--- src/rtl/soin_pkg.sv ---
// rtl/soin_pkg.sv - shared types and sizes for the operand fetch slice
// Purpose: word/register widths, the register-number and data types, and the
//          ID/EX payload layout shared by the stage, its scoreboard and interface.
// Ports:   none (package).
package soin_pkg;

   localparam int WORD_SIZE = 32;
   localparam int NUM_REGS  = 32;
   localparam int REG_W     = $clog2(NUM_REGS);

   typedef logic [WORD_SIZE-1:0] data_t;
   typedef logic [REG_W-1:0]     reg_t;

   // Contents of the ID/EX register handed to the execute stage.
   typedef struct packed {
      data_t op1;
      data_t op2;
      reg_t  rd;
      logic  wen;
      data_t pc;
   } idex_t;

endpackage

--- src/rtl/operand_fetch_stage_if.sv ---
// rtl/operand_fetch_stage_if.sv - bundle of all operand fetch stage bus signals
// Purpose: groups the upstream handshake, register-file read port, writeback
//          bypass, flush and downstream ID/EX handshake into one interface.
// Ports:   none; modport slave is the stage's view, master the driver's view.
interface operand_fetch_stage_if;
   import soin_pkg::*;

   // upstream instruction
   logic  i_valid;
   logic  o_ready;
   reg_t  i_rs1;
   reg_t  i_rs2;
   reg_t  i_rd;
   logic  i_wen;
   data_t i_pc;
   // register file read port
   reg_t  o_Rnum1;
   reg_t  o_Rnum2;
   data_t i_Rd1;
   data_t i_Rd2;
   // writeback (also drives the register file)
   logic  i_wb_en;
   reg_t  i_wb_num;
   data_t i_wb_data;
   // squash
   logic  i_flush;
   // downstream ID/EX register
   logic  o_valid;
   logic  i_ready;
   data_t o_op1;
   data_t o_op2;
   reg_t  o_rd;
   logic  o_wen;
   data_t o_pc;

   modport slave (
      input  i_valid, i_rs1, i_rs2, i_rd, i_wen, i_pc,
      input  i_Rd1, i_Rd2,
      input  i_wb_en, i_wb_num, i_wb_data,
      input  i_flush, i_ready,
      output o_ready, o_Rnum1, o_Rnum2,
      output o_valid, o_op1, o_op2, o_rd, o_wen, o_pc
   );

   modport master (
      output i_valid, i_rs1, i_rs2, i_rd, i_wen, i_pc,
      output i_Rd1, i_Rd2,
      output i_wb_en, i_wb_num, i_wb_data,
      output i_flush, i_ready,
      input  o_ready, o_Rnum1, o_Rnum2,
      input  o_valid, o_op1, o_op2, o_rd, o_wen, o_pc
   );

endinterface

--- src/rtl/operand_fetch_stage_scoreboard.sv ---
// rtl/operand_fetch_stage_scoreboard.sv - pending-write register scoreboard
// Purpose: one pending bit per architectural register, set when a writer issues
//          and cleared on its writeback. x0 is never marked pending.
// Ports:   i_clk, i_rstn (async active-low); i_set_en/i_set_num set a bit;
//          i_clr_en/i_clr_num clear a bit; i_q_rs1/i_q_rs2/i_q_rd are
//          combinational queries answered on o_p_rs1/o_p_rs2/o_p_rd.
module reg_scoreboard
   import soin_pkg::*;
(
   input  logic i_clk,
   input  logic i_rstn,
   input  logic i_set_en,
   input  reg_t i_set_num,
   input  logic i_clr_en,
   input  reg_t i_clr_num,
   input  reg_t i_q_rs1,
   input  reg_t i_q_rs2,
   input  reg_t i_q_rd,
   output logic o_p_rs1,
   output logic o_p_rs2,
   output logic o_p_rd
);

   logic [NUM_REGS-1:0] pending_q;
   logic [NUM_REGS-1:0] pending_d;

   // Set is applied after clear so a register that issues and writes back in
   // the same cycle stays pending for the newer writer.
   always_comb begin
      pending_d = pending_q;
      if (i_clr_en && (i_clr_num != '0)) begin
         pending_d[i_clr_num] = 1'b0;
      end
      if (i_set_en && (i_set_num != '0)) begin
         pending_d[i_set_num] = 1'b1;
      end
   end

   always_ff @(posedge i_clk or negedge i_rstn) begin
      if (!i_rstn) begin
         pending_q <= '0;
      end else begin
         pending_q <= pending_d;
      end
   end

   assign o_p_rs1 = pending_q[i_q_rs1];
   assign o_p_rs2 = pending_q[i_q_rs2];
   assign o_p_rd  = pending_q[i_q_rd];

endmodule

--- src/rtl/operand_fetch_stage.sv ---
// rtl/operand_fetch_stage.sv - decode/operand fetch stage with hazard stall and bypass
// Purpose: drives the register-file read addresses, forwards same-cycle writeback
//          data, stalls on RAW/WAW hazards against in-flight writers, and loads a
//          one-entry ID/EX register under a valid/ready handshake.
// Ports:   i_clk, i_rstn (async active-low); bus (operand_fetch_stage_if.slave):
//          upstream i_valid/o_ready + rs1/rs2/rd/wen/pc, register-file
//          o_Rnum*/i_Rd*, writeback i_wb_*, i_flush, downstream o_valid/i_ready
//          + op1/op2/rd/wen/pc.
module operand_fetch_stage
   import soin_pkg::*;
#(
   parameter bit WB_BYPASS_EN = 1'b1
) (
   input  logic                    i_clk,
   input  logic                    i_rstn,
   operand_fetch_stage_if.slave    bus
);

   idex_t idex_q, idex_d;
   logic  valid_q, valid_d;

   logic  issue;
   logic  p_rs1, p_rs2, p_rd;
   logic  wb_hit1, wb_hit2;
   logic  hz1, hz2, hz_waw, hazard;
   logic  ready;
   logic  load;
   data_t op1, op2;

   assign issue = valid_q & bus.i_ready;

   reg_scoreboard u_sb (
      .i_clk     (i_clk),
      .i_rstn    (i_rstn),
      .i_set_en  (issue & idex_q.wen),
      .i_set_num (idex_q.rd),
      .i_clr_en  (bus.i_wb_en),
      .i_clr_num (bus.i_wb_num),
      .i_q_rs1   (bus.i_rs1),
      .i_q_rs2   (bus.i_rs2),
      .i_q_rd    (bus.i_rd),
      .o_p_rs1   (p_rs1),
      .o_p_rs2   (p_rs2),
      .o_p_rd    (p_rd)
   );

   // With bypass disabled a same-cycle writeback does not resolve the pending
   // bit; the bit clears at the edge and the register file serves it next cycle.
   assign wb_hit1 = WB_BYPASS_EN && bus.i_wb_en && (bus.i_wb_num == bus.i_rs1);
   assign wb_hit2 = WB_BYPASS_EN && bus.i_wb_en && (bus.i_wb_num == bus.i_rs2);

   // A writer stuck in ID/EX (not issuing) has not yet marked its rd pending,
   // so it is checked directly.
   assign hz1 = (bus.i_rs1 != '0) &&
                ((p_rs1 && !wb_hit1) ||
                 (valid_q && idex_q.wen && (idex_q.rd == bus.i_rs1) && !bus.i_ready));
   assign hz2 = (bus.i_rs2 != '0) &&
                ((p_rs2 && !wb_hit2) ||
                 (valid_q && idex_q.wen && (idex_q.rd == bus.i_rs2) && !bus.i_ready));
   // WAW ignores the bypass: the older writeback must retire before a new writer
   // to the same register may enter.
   assign hz_waw = bus.i_wen && (bus.i_rd != '0) &&
                   (p_rd || (valid_q && idex_q.wen && (idex_q.rd == bus.i_rd)));
   assign hazard = hz1 || hz2 || hz_waw;

   assign ready = (!valid_q || bus.i_ready) && !hazard && !bus.i_flush;
   assign load  = bus.i_valid && ready;

   always_comb begin
      op1 = '0;
      if (bus.i_rs1 != '0) begin
         op1 = wb_hit1 ? bus.i_wb_data : bus.i_Rd1;
      end
      op2 = '0;
      if (bus.i_rs2 != '0) begin
         op2 = wb_hit2 ? bus.i_wb_data : bus.i_Rd2;
      end
   end

   // Payload only changes on load, so it is stable while o_valid & !i_ready.
   always_comb begin
      valid_d = valid_q;
      idex_d  = idex_q;
      if (bus.i_flush) begin
         valid_d = 1'b0;
      end else if (load) begin
         valid_d     = 1'b1;
         idex_d.op1  = op1;
         idex_d.op2  = op2;
         idex_d.rd   = bus.i_rd;
         idex_d.wen  = bus.i_wen && (bus.i_rd != '0);
         idex_d.pc   = bus.i_pc;
      end else if (issue) begin
         valid_d = 1'b0;
      end
   end

   always_ff @(posedge i_clk or negedge i_rstn) begin
      if (!i_rstn) begin
         valid_q <= 1'b0;
         idex_q  <= '0;
      end else begin
         valid_q <= valid_d;
         idex_q  <= idex_d;
      end
   end

   assign bus.o_ready = ready;
   assign bus.o_Rnum1 = bus.i_rs1;
   assign bus.o_Rnum2 = bus.i_rs2;
   assign bus.o_valid = valid_q;
   assign bus.o_op1   = idex_q.op1;
   assign bus.o_op2   = idex_q.op2;
   assign bus.o_rd    = idex_q.rd;
   assign bus.o_wen   = idex_q.wen;
   assign bus.o_pc    = idex_q.pc;

endmodule

--- src/flat_wrapper.sv ---
// flat-port wrapper written by rule: the top's interface ports become plain ports
module operand_fetch_stage_flat import soin_pkg::*;
#(
   parameter bit WB_BYPASS_EN = 1'b1
)
  (i_clk, i_rstn, bus_i_valid, bus_i_rs1, bus_i_rs2, bus_i_rd, bus_i_wen, bus_i_pc, bus_i_Rd1, bus_i_Rd2, bus_i_wb_en, bus_i_wb_num, bus_i_wb_data, bus_i_flush, bus_i_ready, bus_o_ready, bus_o_Rnum1, bus_o_Rnum2, bus_o_valid, bus_o_op1, bus_o_op2, bus_o_rd, bus_o_wen, bus_o_pc);
  operand_fetch_stage_if bus_i ();
  input  logic i_clk;
  input  logic i_rstn;
  input wire logic [$bits(bus_i.i_valid)-1:0] bus_i_valid;
  input wire logic [$bits(bus_i.i_rs1)-1:0] bus_i_rs1;
  input wire logic [$bits(bus_i.i_rs2)-1:0] bus_i_rs2;
  input wire logic [$bits(bus_i.i_rd)-1:0] bus_i_rd;
  input wire logic [$bits(bus_i.i_wen)-1:0] bus_i_wen;
  input wire logic [$bits(bus_i.i_pc)-1:0] bus_i_pc;
  input wire logic [$bits(bus_i.i_Rd1)-1:0] bus_i_Rd1;
  input wire logic [$bits(bus_i.i_Rd2)-1:0] bus_i_Rd2;
  input wire logic [$bits(bus_i.i_wb_en)-1:0] bus_i_wb_en;
  input wire logic [$bits(bus_i.i_wb_num)-1:0] bus_i_wb_num;
  input wire logic [$bits(bus_i.i_wb_data)-1:0] bus_i_wb_data;
  input wire logic [$bits(bus_i.i_flush)-1:0] bus_i_flush;
  input wire logic [$bits(bus_i.i_ready)-1:0] bus_i_ready;
  output wire logic [$bits(bus_i.o_ready)-1:0] bus_o_ready;
  output wire logic [$bits(bus_i.o_Rnum1)-1:0] bus_o_Rnum1;
  output wire logic [$bits(bus_i.o_Rnum2)-1:0] bus_o_Rnum2;
  output wire logic [$bits(bus_i.o_valid)-1:0] bus_o_valid;
  output wire logic [$bits(bus_i.o_op1)-1:0] bus_o_op1;
  output wire logic [$bits(bus_i.o_op2)-1:0] bus_o_op2;
  output wire logic [$bits(bus_i.o_rd)-1:0] bus_o_rd;
  output wire logic [$bits(bus_i.o_wen)-1:0] bus_o_wen;
  output wire logic [$bits(bus_i.o_pc)-1:0] bus_o_pc;
  assign bus_i.i_valid = bus_i_valid;
  assign bus_i.i_rs1 = bus_i_rs1;
  assign bus_i.i_rs2 = bus_i_rs2;
  assign bus_i.i_rd = bus_i_rd;
  assign bus_i.i_wen = bus_i_wen;
  assign bus_i.i_pc = bus_i_pc;
  assign bus_i.i_Rd1 = bus_i_Rd1;
  assign bus_i.i_Rd2 = bus_i_Rd2;
  assign bus_i.i_wb_en = bus_i_wb_en;
  assign bus_i.i_wb_num = bus_i_wb_num;
  assign bus_i.i_wb_data = bus_i_wb_data;
  assign bus_i.i_flush = bus_i_flush;
  assign bus_i.i_ready = bus_i_ready;
  assign bus_o_ready = bus_i.o_ready;
  assign bus_o_Rnum1 = bus_i.o_Rnum1;
  assign bus_o_Rnum2 = bus_i.o_Rnum2;
  assign bus_o_valid = bus_i.o_valid;
  assign bus_o_op1 = bus_i.o_op1;
  assign bus_o_op2 = bus_i.o_op2;
  assign bus_o_rd = bus_i.o_rd;
  assign bus_o_wen = bus_i.o_wen;
  assign bus_o_pc = bus_i.o_pc;
  operand_fetch_stage #(.WB_BYPASS_EN(WB_BYPASS_EN)) u_core (.i_clk(i_clk), .i_rstn(i_rstn), .bus(bus_i));
endmodule
--- config.mk ---
export PLATFORM = asap7
export DESIGN_NAME = operand_fetch_stage_flat
export DESIGN_NICKNAME = d
export VERILOG_FILES = /design/src/rtl/soin_pkg.sv /design/src/rtl/operand_fetch_stage_if.sv /design/src/rtl/operand_fetch_stage_scoreboard.sv /design/src/rtl/operand_fetch_stage.sv /design/src/flat_wrapper.sv
export SDC_FILE = /design/constraint.sdc
export NUM_CORES = 1
export LEC_CHECK = 0
export BUFFER_PORTS_ARGS = -buffer_cell BUFx2_ASAP7_75t_R
export CAP_MARGIN = 0
export CELL_PAD_IN_SITES_DETAIL_PLACEMENT = 1
export CELL_PAD_IN_SITES_GLOBAL_PLACEMENT = 2
export CORE_ASPECT_RATIO = 2
export CORE_UTILIZATION = 30
export CORNER = TC
export CTS_CLUSTER_DIAMETER = 10
export DETAILED_ROUTE_END_ITERATION = 8
export PLACE_DENSITY = 0.71
export SLEW_MARGIN = 30
export SYNTH_ARGS = -nofsm -noshare
export SYNTH_HDL_FRONTEND = slang
export SYNTH_SLANG_ARGS = --single-unit
--- constraint.sdc ---
# times in ps, capacitances in fF
create_clock -name i_clk -period 410 [get_ports i_clk]
set_input_delay 20.5 -clock i_clk [delete_from_list [all_inputs] [get_ports i_clk]]
set_output_delay 20.5 -clock i_clk [all_outputs]
set_load 0.5 [all_outputs]
# == Word level (Yosys, flattened, before mapping) ==
# Cells that the tools add are included.
# classes
n_lt_le_gt_ge,7
n_eq_ne,5
n_mux,19
bitwise_logic,6
n_reduce_logical,40
# op_table
operator,count
32-bit two-way mux,6
32-bit bitwise AND,1
32-bit inverter,1
32-bit bitwise OR,1
5-bit by 6-bit < comparator with 1-bit output (second input constant),5
5-bit == test,5
5-bit nonzero test,5
1-bit logical AND,21
1-bit binary-select mux with 5-bit select,3
1-bit demux with 5-bit select,2
5-bit by 1-bit greater-or-equal comparator with 1-bit output (second input constant),2
1-bit two-way mux,8
1-bit logical NOT,6
1-bit logical OR,6
3-bit nonzero test,1
1-bit bitwise AND,2
2-bit AND reduction,1
1-bit inverter,1
# word_totals
register_bits,135
inputBits,155
out_inout_bits,114
wordCells,84

# == Depth between registers and ports, before layout ==
# Gate-level depths: netlist of the first run.
# depth
depth_word,14
ltp_mapped,12
ltp_nobuf,8

# == Modules after synthesis ==
# A second synthesis of the first run with hierarchy kept.
# hier_totals
cells_unflattened,980
hier_area_um2,127.648
# by_module_without_submodules
module,n_inst,cells_each,area_per_inst_um2,seq_area_each_um2
operand_fetch_stage,1,667,89.346,39.045
reg_scoreboard,1,313,38.302,11.751

# == Worst setup path before layout of the first run ==
# Ideal clock, no wire load.
# synth_timing
kind,reg2reg
from,register u_core.u_sb.pending_q[23]
to,"register u_core.idex_q, in the netlist u_core.bus.o_op1[22]"
setup_time_ps,23.5
arrival_ps,331.3
t_required_ps,386.5
path_slack_ps,55.2
path_stages_with_launch,11
path_buffers,2
period_less_slack_ps,354.8
path_cell_list,DFFASRHQNx1 -> AND2x2 -> AO21x1 -> AO222x2 -> OA21x2 -> AOI211x1 -> AOI22x1 -> BUFx6f -> BUFx6f -> OA211x2 -> AOI21x1
# synth_between
elab_chain_len,12
elab_cells_between_ends,21
classes_between,mux: 6; reduce/logical: 15
# synth_rtl
item,line_no,source
start: declaration,operand_fetch_stage_scoreboard.sv:24,logic [NUM_REGS-1:0] pending_q;
start signal: assignment,operand_fetch_stage_scoreboard.sv:43,pending_q <= pending_d;
"1-bit binary-select mux with 5-bit select, on equally long branches","operand_fetch_stage_scoreboard.sv:47, operand_fetch_stage_scoreboard.sv:48",
"1-bit two-way mux, on equally long branches","operand_fetch_stage_scoreboard.sv:47, operand_fetch_stage_scoreboard.sv:48",
"1-bit logical AND, on equally long branches","operand_fetch_stage.sv:55, operand_fetch_stage.sv:58",
"1-bit logical OR, on equally long branches","operand_fetch_stage.sv:55, operand_fetch_stage.sv:58",
"1-bit logical AND, on equally long branches","operand_fetch_stage.sv:54, operand_fetch_stage.sv:57",
1-bit logical OR,operand_fetch_stage.sv:64,assign hazard = hz1 || hz2 || hz_waw;
1-bit logical OR (*),operand_fetch_stage.sv:64,
1-bit logical NOT (*),operand_fetch_stage.sv:66,assign ready = (!valid_q || bus.i_ready) && !hazard && !bus.i_flush;
1-bit logical AND (*) (2 in a row),operand_fetch_stage.sv:66,
1-bit logical AND (*),operand_fetch_stage.sv:67,assign load = bus.i_valid && ready;
2-bit AND reduction (no source line) (*),--,
end signal: assignment,operand_fetch_stage.sv:104,idex_q <= idex_d;
end: declaration,operand_fetch_stage.sv:19,"idex_t idex_q, idex_d;"
# Every way passes the cells marked *; elsewhere a longest branch is shown, timed or not. The select of a mux whose other input is x is not followed.
# A chain may end at the register's enable or synchronous reset.

# == Final worst setup path of the first run ==
# layout_timing
from,register u_core.u_sb.pending_q[7]
to,output bus_o_ready
# layout_between
elab_chain_len,10
elab_cells_between_ends,19
classes_between,mux: 6; reduce/logical: 13
# layout_rtl
item,line_no,source
"1-bit binary-select mux with 5-bit select, on equally long branches","operand_fetch_stage_scoreboard.sv:47, operand_fetch_stage_scoreboard.sv:48",
"1-bit two-way mux, on equally long branches","operand_fetch_stage_scoreboard.sv:47, operand_fetch_stage_scoreboard.sv:48",
"1-bit logical AND, on equally long branches","operand_fetch_stage.sv:55, operand_fetch_stage.sv:58",
"1-bit logical OR, on equally long branches","operand_fetch_stage.sv:55, operand_fetch_stage.sv:58",
"1-bit logical AND, on equally long branches","operand_fetch_stage.sv:54, operand_fetch_stage.sv:57",
1-bit logical OR,operand_fetch_stage.sv:64,
1-bit logical OR (*),operand_fetch_stage.sv:64,
1-bit logical NOT (*),operand_fetch_stage.sv:66,
1-bit logical AND (*) (2 in a row),operand_fetch_stage.sv:66,
end: declaration,flat_wrapper.sv:23,output wire logic [$bits(bus_i.o_ready)-1:0] bus_o_ready;
# Marks and branches as above.

==> results of run 1 <==
[final cells by class]
type	count	area, um2
clock inverters	9	0.787
tie cells	134	5.86
flip-flops and latches	134	50.8
clock buffers	23	6.31
repair buffers	527	40.4
fillers	2870	245
inverters	140	6.15
multi-input cells	609	63.4
well taps	216	6.30
[metal layers]
layer / track usage, % / vias to the layer above
M2: 24.0 / 6636
M5: 1.89 / 0
M6: 0 / 0
M1: - / 4325
M4: 3.69 / 59
M7: 0 / -
M3: 19.3 / 698
[Yosys cell counts, types with 7 or more instances]
cell type | n | share of area (%)
AND2x2 | 89 | 6.1
NAND2x1 | 34 | 2.3
OAI21x1 | 7 | 0.63
XNOR2x2 | 9 | 1.1
OA211x2 | 100 | 9.1
AO21x1 | 49 | 3.3
INVx1 | 140 | 4.8
BUFx2 | 53 | 3.0
BUFx6f | 19 | 2.2
BUFx4f | 9 | 0.82
AND3x1 | 69 | 4.7
DFFASRHQNx1 | 134 | 40
OA21x2 | 11 | 0.87
OR3x1 | 12 | 0.82
AO21x2 | 36 | 2.9
NOR2x1 | 12 | 0.82
AOI21x1 | 158 | 14
[cell families after synthesis]
| kind of cell | after synthesis | synth area share (%) |
|---|---|---|
| simple gates | 229 | 15.8 |
| xor+xnor | 10 | 1.26 |
| compound gates | 370 | 32.2 |
| flops | 134 | 39.5 |
| buf+inv | 227 | 11.1 |
| other cells | 1 | 0.0340 |
[stage by stage]
stage                     utilization [%]  std cells
after floorplan                         -       1104
after global placement               36.8       1538
after detailed placement             36.8       1538
after CTS                            42.0       1774
after global routing                 42.3       1792
final                                42.3       1792
[timing repair]
action                                  CTS  global route
endpoints found under the setup margin    1            40
pin swaps                                 6             4
hold buffers                            186            13
resized for setup                         5             1
gates cloned                              2             0
hold endpoints to repair                161             9
setup buffers                            16             5
[sequential cells by signal, summed over array words and instances, names as in the netlist]
name                   count
u_core.bus.o_op2          32
u_core.bus.o_rd            5
u_core.bus.o_op1          32
u_core.u_sb.pending_q     31
u_core.bus.o_wen           1
u_core.bus.o_valid         1
u_core.bus.o_pc           32
[power groups by stage]
stage                     registers [uW]  logic (uW)  clock network, uW
after floorplan                      706         368                  0
after global placement               721         615                  0
after detailed placement             723         620                  0
after CTS                            713         676                530
after global routing                 722         722                543
final                                712         682                523
[worst max-delay path, delay by kind of cell, from the launching register on]
family | cells | cell delay [ps]
buffers and inverters | 2 | 49
flip-flops | 1 | 73
AO/OA/AOI/OAI | 2 | 62
AND/OR/NAND/NOR | 5 | 121
[worst max path at each step]
stage,startpoint,end,slack [ps],cells after the start
2_1_floorplan,u_core.u_sb.pending_q[23],u_core.bus.o_op1[22],55,10
3_3_place_gp,u_core.u_sb.pending_q[23],u_core.bus.o_op2[14],18,9
3_5_place_dp,u_core.u_sb.pending_q[23],u_core.bus.o_op2[14],14,9
4_1_cts,u_core.u_sb.pending_q[7],bus_o_ready,0.01,9
5_1_grt,u_core.u_sb.pending_q[7],bus_o_ready,-9,9
6_report,u_core.u_sb.pending_q[7],bus_o_ready,3,9
==> summary.txt, run 1 <==
Logic synthesis
  – Syn avg cell area: around 0.13 um2
  – Fraction of registers with async set or reset after synthesis: 100%
  – Post-synthesis sequential area ratio: 39.5%
  – Netlist cell types: 32
  – Mapped Cells: 971
  – Post-synthesis cell area: 129 um2
  – Post-synth top flop: DFFASRHQNx1
  – #FFs+latches synth: 134
  – Yosys synthesis warning count: 1

Layout
  – Ant diodes: 0
  – Area growth from synthesis to layout: 40.0%
  – Most frequent cells in the layout: BUFx2, AOI21x1, INVx1
  – Commonest non-fill, non-tap cell in the layout: BUFx2
  – Nets: around 1.7k
  – Share of layout cells above drive strength 1: 51.6%
  – Final instance area: 180 um2

Worst setup path
  – Required time of the critical path: 390 ps
  – Category of the most critical setup path: reg2out
  – Worst-path cell chain: NAND2x1, OA211x2, OR3x1, AND3x1, OR3x1, AOI22x1, BUFx12, AND4x1, BUFx3
  – FF-to-FF End: u_core.bus.o_valid
  – Reg-to-Reg Start: u_core.u_sb.pending_q[7]
  – Critical path's slowest cell: DFFASRHQNx1
  – CP startpoint kind: flip-flop
  – Flop2flop setup slack: just over 9 ps
  – Slowest stage delay, CP: 73 ps
  – Worst Setup End Kind: output port
  – CP Data Arrival Time: 387 ps
  – Max FO, Critical Path: 3
  – Cell mode on critical path: OR3x1
  – R2R depth: 13

Place
  – IO buf count: approximately 270
  – Final HPWL DP: 3.05 mm
  – DP Area: 156 um2
  – Placer Congestion: 0.552
  – Setup WS pre-CTS: 14.5 ps

STA
  – Final hold vios: 0
  – Skew final: ~7.6 ps
  – Final hold slack: 0.912 ps
  – Final setup violation count: 0
  – Setup TNS: 0 ps
  – Final Max Slew Viols: 0
  – Final period util: 99.3%
  – Worst setup margin: 2.73 ps
  – Slew HR: 52.1%
  – Fin crit period: about 410 ps
  – Worst-Margin Slew: approximately 150 ps
  – Fmax: 2460 MHz
  – Unrepaired setup endpoints after global routing: yes

Routing
  – Iteration-0 DRC count of the detailed router: ~190
  – DR WL/cell: 2.40 um
  – Vias/cell: 6.54
  – Via count: 11.7k
  – M3 routed WL: 2.02 mm
  – Pre-antenna DRT Iters: 4
  – Detail Route M4 WL: approximately 450 um
  – DRC viols: 0
  – Antenna-violating nets left: 0
  – M2 Wirelength: between 1.5 and 2 mm
  – Highest Signal Layer: M5
  – Post-detailed-routing wire length: approximately 4.3 mm

GRT
  – Vias in the first global route: 11.3k
  – Tot GR Track Use: 9.98%
  – First-pass GRT wire length: 6.54 mm
  – Largest net degree at the start of global routing: 42
  – Total gr overflow: 0

Pwr
  – P_int: 1300 uW
  – Peak VDD IR: 3.59 mV
  – Net Sw Power: 617 uW
  – PwrDens: 10,700 nW/um2
  – Flop pwr share: 37.1%
  – Sw Share: 32.2%
  – Comb power frac: between 30% and 40%
  – Overall Power: roughly 1900 uW
  – LEAKAGE: 0.143 uW
  – Clock share of power: a little over a quarter

Floorplanning
  – Die X: approximately 17 um
  – Initial Util: 30.2%
  – I/O pin count: 269
  – Die height: between 30 and 40 um
  – Core area: 425 um2
  – # rows: 108
  – Die area: 520 um2

Run status
  – Status: completed

Worst hold path
  – Min-Delay Path Depth: 5
  – Hold_sp: bus_i_wb_data[7]
  – Worst min-delay path category: in2reg
  – Hold endpoint: u_core.bus.o_op1[7]

Clock tree
  – Clock tree buffer depth: 2
  – Worst-skew pair later-pin latency: between 80 and 90 ps
  – Clk root buf: BUFx8
  – Cts bufs inserted: 17
  – H-Tree Depth: 4
  – Clk sink count: 134
  – Clock transition at path regs: 14 ps
  – Clock tree from TritonCTS: done

Run
  – Max-Cap Viols: 0
No activity file was read; power rests on OpenSTA's default activity.
==> run 2, diff against run 1 <==
==> constraint.sdc (replaced) <==
# times in ps, capacitances in fF
create_clock -name i_clk -period 410 [get_ports i_clk]
set_input_delay 41 -clock i_clk [delete_from_list [all_inputs] [get_ports i_clk]]
set_output_delay 41 -clock i_clk [all_outputs]
set_load 0.5 [all_outputs]
==> run 2 against run 1 <==
  * Design area is 7.0% lower
  * The run now ends with negative setup slack unresolved
  * First-iteration DRC count is 14% higher
  * Clock skew is 0.38 ps higher
  * Combinational power is 6.6% lower
  * Largest power group unchanged
  * Largest cell class unchanged
  * Hold slack better by 3.2 ps
  * Die area stayed put
  * Critical path depth stayed put
  * Critical path type unchanged
  * Via count is 7.6% lower
  * Flip-flop and latch count stayed put
==> summary.txt, run 2 (same netlist as run 1, synthesis figures left out) <==
Floorplanning
  – Die X: 16.6 um (unchanged)
  – Initial Util: 30.2% (unchanged)
  – # rows: 108 (unchanged)
  – I/O pin count: 269 (unchanged)
  – Die area: 520 um2 (unchanged)
  – Die height: 31.3 um (unchanged)
  – Core area: 425 um2 (unchanged)

Pwr
  – Clock share of power: 27.5% (was 27.3%)
  – Sw Share: 32.0% (was 32.2%)
  – Flop pwr share: 38.4% (was 37.1%)
  – Peak VDD IR: 3.91 mV (was 3.59 mV)
  – LEAKAGE: 0.131 uW (was 0.143 uW)
  – Net Sw Power: 598 uW (was 617 uW)
  – P_int: 1270 uW (was 1300 uW)
  – PwrDens: 11,200 nW/um2 (was 10,700 nW/um2)
  – Comb power frac: 34.1% (was 35.6%)
  – Overall Power: 1870 uW (was 1920 uW)

Routing
  – DR WL/cell: 2.54 um (was 2.40 um)
  – Antenna-violating nets left: 0 (unchanged)
  – DRC viols: 0 (unchanged)
  – M3 routed WL: 1.85 mm (was 2.02 mm)
  – M2 Wirelength: 1.73 mm (was 1.77 mm)
  – Pre-antenna DRT Iters: 4 (unchanged)
  – Post-detailed-routing wire length: 4.10 mm (was 4.31 mm)
  – Iteration-0 DRC count of the detailed router: 213 (was 187)
  – Vias/cell: 6.70 (was 6.54)
  – Via count: 10.8k (was 11.7k)
  – Detail Route M4 WL: 458 um (was 445 um)

STA
  – Final hold vios: 0 (unchanged)
  – Worst-Margin Slew: 191 ps (was 153 ps)
  – Skew final: 8.01 ps (was 7.63 ps)
  – Final hold slack: 4.15 ps (was 0.912 ps)
  – Fmax: 2380 MHz (was 2460 MHz)
  – Slew HR: 40.4% (was 52.1%)
  – Final setup violation count: 1 (was 0)
  – Unrepaired setup endpoints after global routing: yes (unchanged)
  – Fin crit period: 420 ps (was 407 ps)
  – Final Max Slew Viols: 0 (unchanged)
  – Final period util: 102% (was 99.3%)
  – Worst setup margin: -9.63 ps (was 2.73 ps)

Layout
  – Fillcell total: 2,728 (was 2,870)
  – Ant diodes: 0 (unchanged)
  – Most frequent cells in the layout: BUFx2, AOI21x1, INVx1 (unchanged)
  – Commonest non-fill, non-tap cell in the layout: BUFx2 (unchanged)
  – Nets: 1,543 (was 1,718)
  – Area growth from synthesis to layout: 30.2% (was 40.0%)
  – Share of layout cells above drive strength 1: 45.4% (was 51.6%)

Worst setup path
  – Required time of the critical path: 369 ps (was 390 ps)
  – CP startpoint kind: flip-flop (unchanged)
  – Worst Setup End Kind: output port (unchanged)
  – Category of the most critical setup path: reg2out (unchanged)
  – Max FO, Critical Path: 3 (unchanged)
  – CP Data Arrival Time: 379 ps (was 387 ps)

GRT
  – Vias in the first global route: 10.2k (was 11.3k)
  – Total gr overflow: 0 (unchanged)
  – Tot GR Track Use: 9.34% (was 9.98%)
  – First-pass GRT wire length: 6.06 mm (was 6.54 mm)
  – Largest net degree at the start of global routing: 69 (was 42)

Run status
  – Failing checks: negative setup slack
  – Status: finished, violations left (was completed)

Clock tree
  – Clock tree buffer depth: 2 (unchanged)
  – Clk root buf: BUFx8 (unchanged)
  – Clk sink count: 134 (unchanged)
  – Clock transition at path regs: 14 ps (about the same)
  – H-Tree Depth: 4 (unchanged)
  – Worst-skew pair later-pin latency: 80 ps (about the same)
  – Clock tree from TritonCTS: done (unchanged)
  – Cts bufs inserted: 17 (unchanged)

Place
  – IO buf count: 268 (unchanged)
  – Final HPWL DP: 3.02 mm (was 3.05 mm)
  – Placer Congestion: 0.575 (was 0.552)

Worst hold path
  – Worst min-delay path category: in2reg (unchanged)

Run
  – Max-Cap Viols: 0 (unchanged)
run 2: cell count changes in the layout (fill, tap and decap cells not counted), sizes merged:
| cell | previous run | this run |
|---|---|---|
| BUF | 550 | 377 |
| INV | 149 | 146 |
run 2: critical path, cell delays in order, from the launching register on:
cell and delay, ps:
DFFASRHQNx1 73, BUFx3 30, NAND2x1 9, OA211x2 35
OA211x2 33, NOR2x1 11, AND4x1 37, OR3x1 21
AND4x1 31, BUFx3 19
run 2: power groups by stage:
stage | clock [uW] | sequential [uW] | combinational (uW)
floorplan | 0 | 706 | 368
global placement | 0 | 727 | 608
detailed placement | 0 | 728 | 613
CTS | 521 | 721 | 633
global route | 533 | 729 | 673
finish | 515 | 718 | 637
run 2: cell type report:
cell class,count,area [um2],area share [%]
multi-input cells,609,63.4,37.9
tie cells,134,5.86,3.50
inverters,140,6.12,3.66
flip-flops and latches,134,50.8,30.3
well taps,216,6.30,3.76
clock buffers,25,6.46,3.86
repair buffers,352,28.0,16.7
clock inverters,6,0.481,0.287
run 2: worst paths after layout:
| check | end | from | cells past startpoint | slack, ps |
|---|---|---|---|---|
| setup / recovery | bus_o_ready | u_core.u_sb.pending_q[6] | 9 | -10 |
| hold / removal | u_core.bus.o_op2[10] | bus_i_Rd2[10] | 4 | 4 |
| setup reg to reg | u_core.bus.o_pc[21] | u_core.u_sb.pending_q[21] | 10 | 16 |
| hold reg to reg | u_core.bus.o_op1[12] | u_core.bus.o_op1[12] | 1 | 57 |
| max in group asynchronous | u_core.u_sb.pending_q[14] | i_rstn | 4 | 317 |
| min in group asynchronous | u_core.bus.o_pc[3] | i_rstn | 4 | 18 |
run 2: timing repair:
action | CTS | global route
hold buffers | 38 | 1
resized for setup | 1 | 9
gates cloned | 0 | 2
pin swaps | 7 | 11
setup endpoints to repair | 1 | 64
setup buffers | 9 | 5
hold endpoints to repair | 42 | 1
run 2: layer usage:
| layer | up-vias | GRT usage [%] | part of all wire (%) |
|---|---|---|---|
| M7 | - | 0 | 0 |
| M6 | 0 | 0 | 0 |
| M3 | 667 | 17.1 | 45 |
| M5 | 0 | 1.78 | 1.5 |
| M1 | 3974 | - | - |
| M4 | 56 | 4.28 | 11 |
| M2 | 6132 | 22.9 | 42 |
run 2: per-stage QoR:
step / utilization, % / worst slack [ps] / instances / setup TNS (ps) / area [um2]
floorplan: - / 55.2 / 1104 / 0 / 134
global placement: 36.6 / 9.79 / 1531 / 0 / 156
CTS: 39.1 / -14.3 / 1609 / -14.3 / 166
detailed placement: 36.6 / 6.75 / 1531 / 0 / 156
global route: 39.4 / -23.2 / 1616 / -23.2 / 167
finish: 39.4 / -9.63 / 1616 / -9.63 / 167
==> run 3, diff against run 2 <==
--- a/config.mk
+++ b/config.mk
@@ -6,10 +6,8 @@
 export NUM_CORES = 1
 export LEC_CHECK = 0
 export BUFFER_PORTS_ARGS = -buffer_cell BUFx2_ASAP7_75t_R
-export CAP_MARGIN = 0
 export CELL_PAD_IN_SITES_DETAIL_PLACEMENT = 1
 export CELL_PAD_IN_SITES_GLOBAL_PLACEMENT = 2
-export CORE_ASPECT_RATIO = 2
 export CORE_UTILIZATION = 30
 export CORNER = TC
 export CTS_CLUSTER_DIAMETER = 10
==> run 3 against run 2 <==
  * The flow still finishes with violations (negative setup slack)
  * Count of clock-buffer cells in the layout down 2
  * Sequential share of layout area down 0.74 points
  * Maximum frequency decreased by 1.5%
  * Hold slack gained 7.3 ps
  * Critical endpoint unchanged
  * Clock skew is 2.3 ps lower
  * Non-clock buffer count grew 104
  * Clock power down 24%
  * Via count rose by 3.3%
==> summary.txt, run 3 (same netlist as run 1, synthesis figures left out) <==
Routing
  – DRC viols: 0 (unchanged)
  – Vias/cell: 6.75 (was 6.70)
  – Post-detailed-routing wire length: 4.16 mm (was 4.10 mm)
  – DR WL/cell: 2.51 um (was 2.54 um)
  – Antenna-violating nets left: 0 (unchanged)
  – Pre-antenna DRT Iters: 4 (unchanged)
  – Via count: 11.2k (was 10.8k)
  – Iteration-0 DRC count of the detailed router: 174 (was 213)

Layout
  – Area growth from synthesis to layout: 33.5% (was 30.2%)
  – Most frequent cells in the layout: BUFx2, AOI21x1, INVx1 (unchanged)
  – Ant diodes: 0 (unchanged)
  – Commonest non-fill, non-tap cell in the layout: BUFx2 (unchanged)
  – Share of layout cells above drive strength 1: 49.2% (was 45.4%)
  – Final instance area: 172 um2 (was 167 um2)
  – Fillcell total: 2,800 (was 2,728)
  – Nets: 1,647 (was 1,543)

Place
  – Placer Congestion: 0.543 (was 0.575)
  – IO buf count: 268 (unchanged)
  – Final HPWL DP: 2.98 mm (was 3.02 mm)
  – DP Area: 154 um2 (was 156 um2)

Run status
  – Status: finished, violations left (unchanged)
  – Failing checks: negative setup slack (unchanged)

Clock tree
  – H-Tree Depth: 4 (unchanged)
  – Clock tree from TritonCTS: done (unchanged)
  – Clock transition at path regs: 16 ps (was 14 ps)
  – Clk root buf: BUFx4 (was BUFx8)
  – Worst-skew pair later-pin latency: 87 ps (was 80 ps)
  – Clk sink count: 134 (unchanged)
  – Cts bufs inserted: 17 (unchanged)
  – Clock tree buffer depth: 2 (unchanged)

STA
  – Fmax: 2350 MHz (was 2380 MHz)
  – Worst-Margin Slew: 128 ps (was 191 ps)
  – Final setup violation count: 17 (was 1)
  – Final hold vios: 0 (unchanged)
  – Final hold slack: 11.4 ps (was 4.15 ps)
  – Final period util: 104% (was 102%)
  – Slew HR: 60.2% (was 40.4%)
  – Worst setup margin: -16.1 ps (was -9.63 ps)
  – Unrepaired setup endpoints after global routing: yes (unchanged)
  – Fin crit period: 426 ps (was 420 ps)
  – Final Max Slew Viols: 0 (unchanged)
  – Skew final: 5.72 ps (was 8.01 ps)

Floorplanning
  – Die X: 22.7 um (was 16.6 um)
  – # rows: 76 (was 108)
  – Die area: 515 um2 (was 520 um2)
  – Initial Util: 30.4% (was 30.2%)
  – I/O pin count: 269 (unchanged)
  – Die height: 22.7 um (was 31.3 um)
  – Core area: 423 um2 (was 425 um2)

GRT
  – Largest net degree at the start of global routing: 83 (was 69)
  – Total gr overflow: 0 (unchanged)
  – First-pass GRT wire length: 6.14 mm (was 6.06 mm)
  – Vias in the first global route: 10.8k (was 10.2k)
  – Tot GR Track Use: 9.66% (was 9.34%)

Worst setup path
  – Worst-path cell chain: BUFx3, NAND2x1, OA211x2, OA211x2, AOI21x1, AND4x1, OR3x1, AND4x1, BUFx3 (was BUFx3, NAND2x1, OA211x2, OA211x2, NOR2x1, AND4x1, OR3x1, AND4x1, BUFx3)
  – Slowest stage delay, CP: 68 ps (was 73 ps)
  – CP Data Arrival Time: 385 ps (was 379 ps)
  – Worst Setup End Kind: output port (unchanged)
  – Max FO, Critical Path: 3 (unchanged)
  – Critical path's slowest cell: DFFASRHQNx1 (unchanged)
  – CP startpoint kind: flip-flop (unchanged)
  – Category of the most critical setup path: reg2out (unchanged)
  – Required time of the critical path: 369 ps (about the same)

Run
  – Max-Cap Viols: 0 (unchanged)

Pwr
  – Peak VDD IR: 3.08 mV (was 3.91 mV)
  – PwrDens: 10,200 nW/um2 (was 11,200 nW/um2)
  – LEAKAGE: 0.136 uW (was 0.131 uW)

Worst hold path
  – Worst min-delay path category: in2reg (unchanged)
## run 3: cell types whose count changed in the layout (fill, tap and decap cells not counted), sizes merged
cell  previous run  this run
BUF            377       479
INV            146       149
## run 3: layout make-up
cell class              count  area, um2  area share [%]
clock buffers              23       4.27            2.49
inverters                 140       6.14            3.58
repair buffers            456       35.9            20.9
well taps                 152       4.43            2.58
flip-flops and latches    134       50.8            29.6
multi-input cells         609       63.4            37.0
clock inverters             9      0.802           0.467
tie cells                 134       5.86            3.42
## run 3: routing by layer
layer / routed length (um) / vias up / GRT usage [%]
M2: 1650 / 6279 / 22.1
M5: 186 / 2 / 3.19
M4: 310 / 167 / 2.37
M6: 0 / 2 / 0
M3: 2010 / 557 / 19.6
M7: 0 / - / 0
M1: - / 4184 / -
## run 3: worst max-delay path: cells and delay by family, from the launching register on
family,cells,cell delay (ps)
flops,1,68
buf+inv,2,44
simple gates,4,99
compound gates,3,86
## run 3: stage by stage
step                      instances  total power, uW  setup slack [ps]  utilization (%)  TNS, ps
after floorplan                1104             1070              55.2                -        0
final                          1657             1750             -16.1             40.5    -47.8
after CTS                      1639             1760             -18.2             40.0    -18.2
after global routing           1657             1830             -31.1             40.5     -860
after global placement         1468             1330            -0.702             36.4    -3.84
after detailed placement       1468             1340             -5.37             36.4    -96.3
## run 3: what timing repair did
| item | 4_1_cts | 5_1_grt |
|---|---|---|
| hold buffers | 131 | 7 |
| gates resized for setup | 3 | 11 |
| cloned | 0 | 3 |
| pin swaps | 5 | 4 |
| setup buffers | 8 | 8 |
| setup endpoints to repair | 1 | 79 |
| endpoints found under the hold margin | 153 | 7 |
## run 3: power by group
| group | leakage, uW | internal (uW) | switching [uW] |
|---|---|---|---|
| Sequential | 0.0243 | 596 | 116 |
| Combinational | 0.104 | 355 | 297 |
| Clock | 0.00720 | 222 | 168 |
## run 3: final timing paths
| path | start | endpoint | slack (ps) | cells after the start |
|---|---|---|---|---|
| worst max-delay path | u_core.u_sb.pending_q[23] | bus_o_ready | -16 | 9 |
| max in group asynchronous | i_rstn | u_core.bus.o_op2[27] | 276 | 5 |
| worst min-delay path | bus_i_pc[0] | u_core.bus.o_pc[0] | 11 | 4 |
| min in group asynchronous | i_rstn | u_core.bus.o_op1[6] | 19 | 4 |
| worst min register to register | u_core.bus.o_op2[30] | u_core.bus.o_op2[30] | 57 | 1 |
| worst max register to register | u_core.u_sb.pending_q[23] | u_core.bus.o_op2[17] | -3 | 12 |
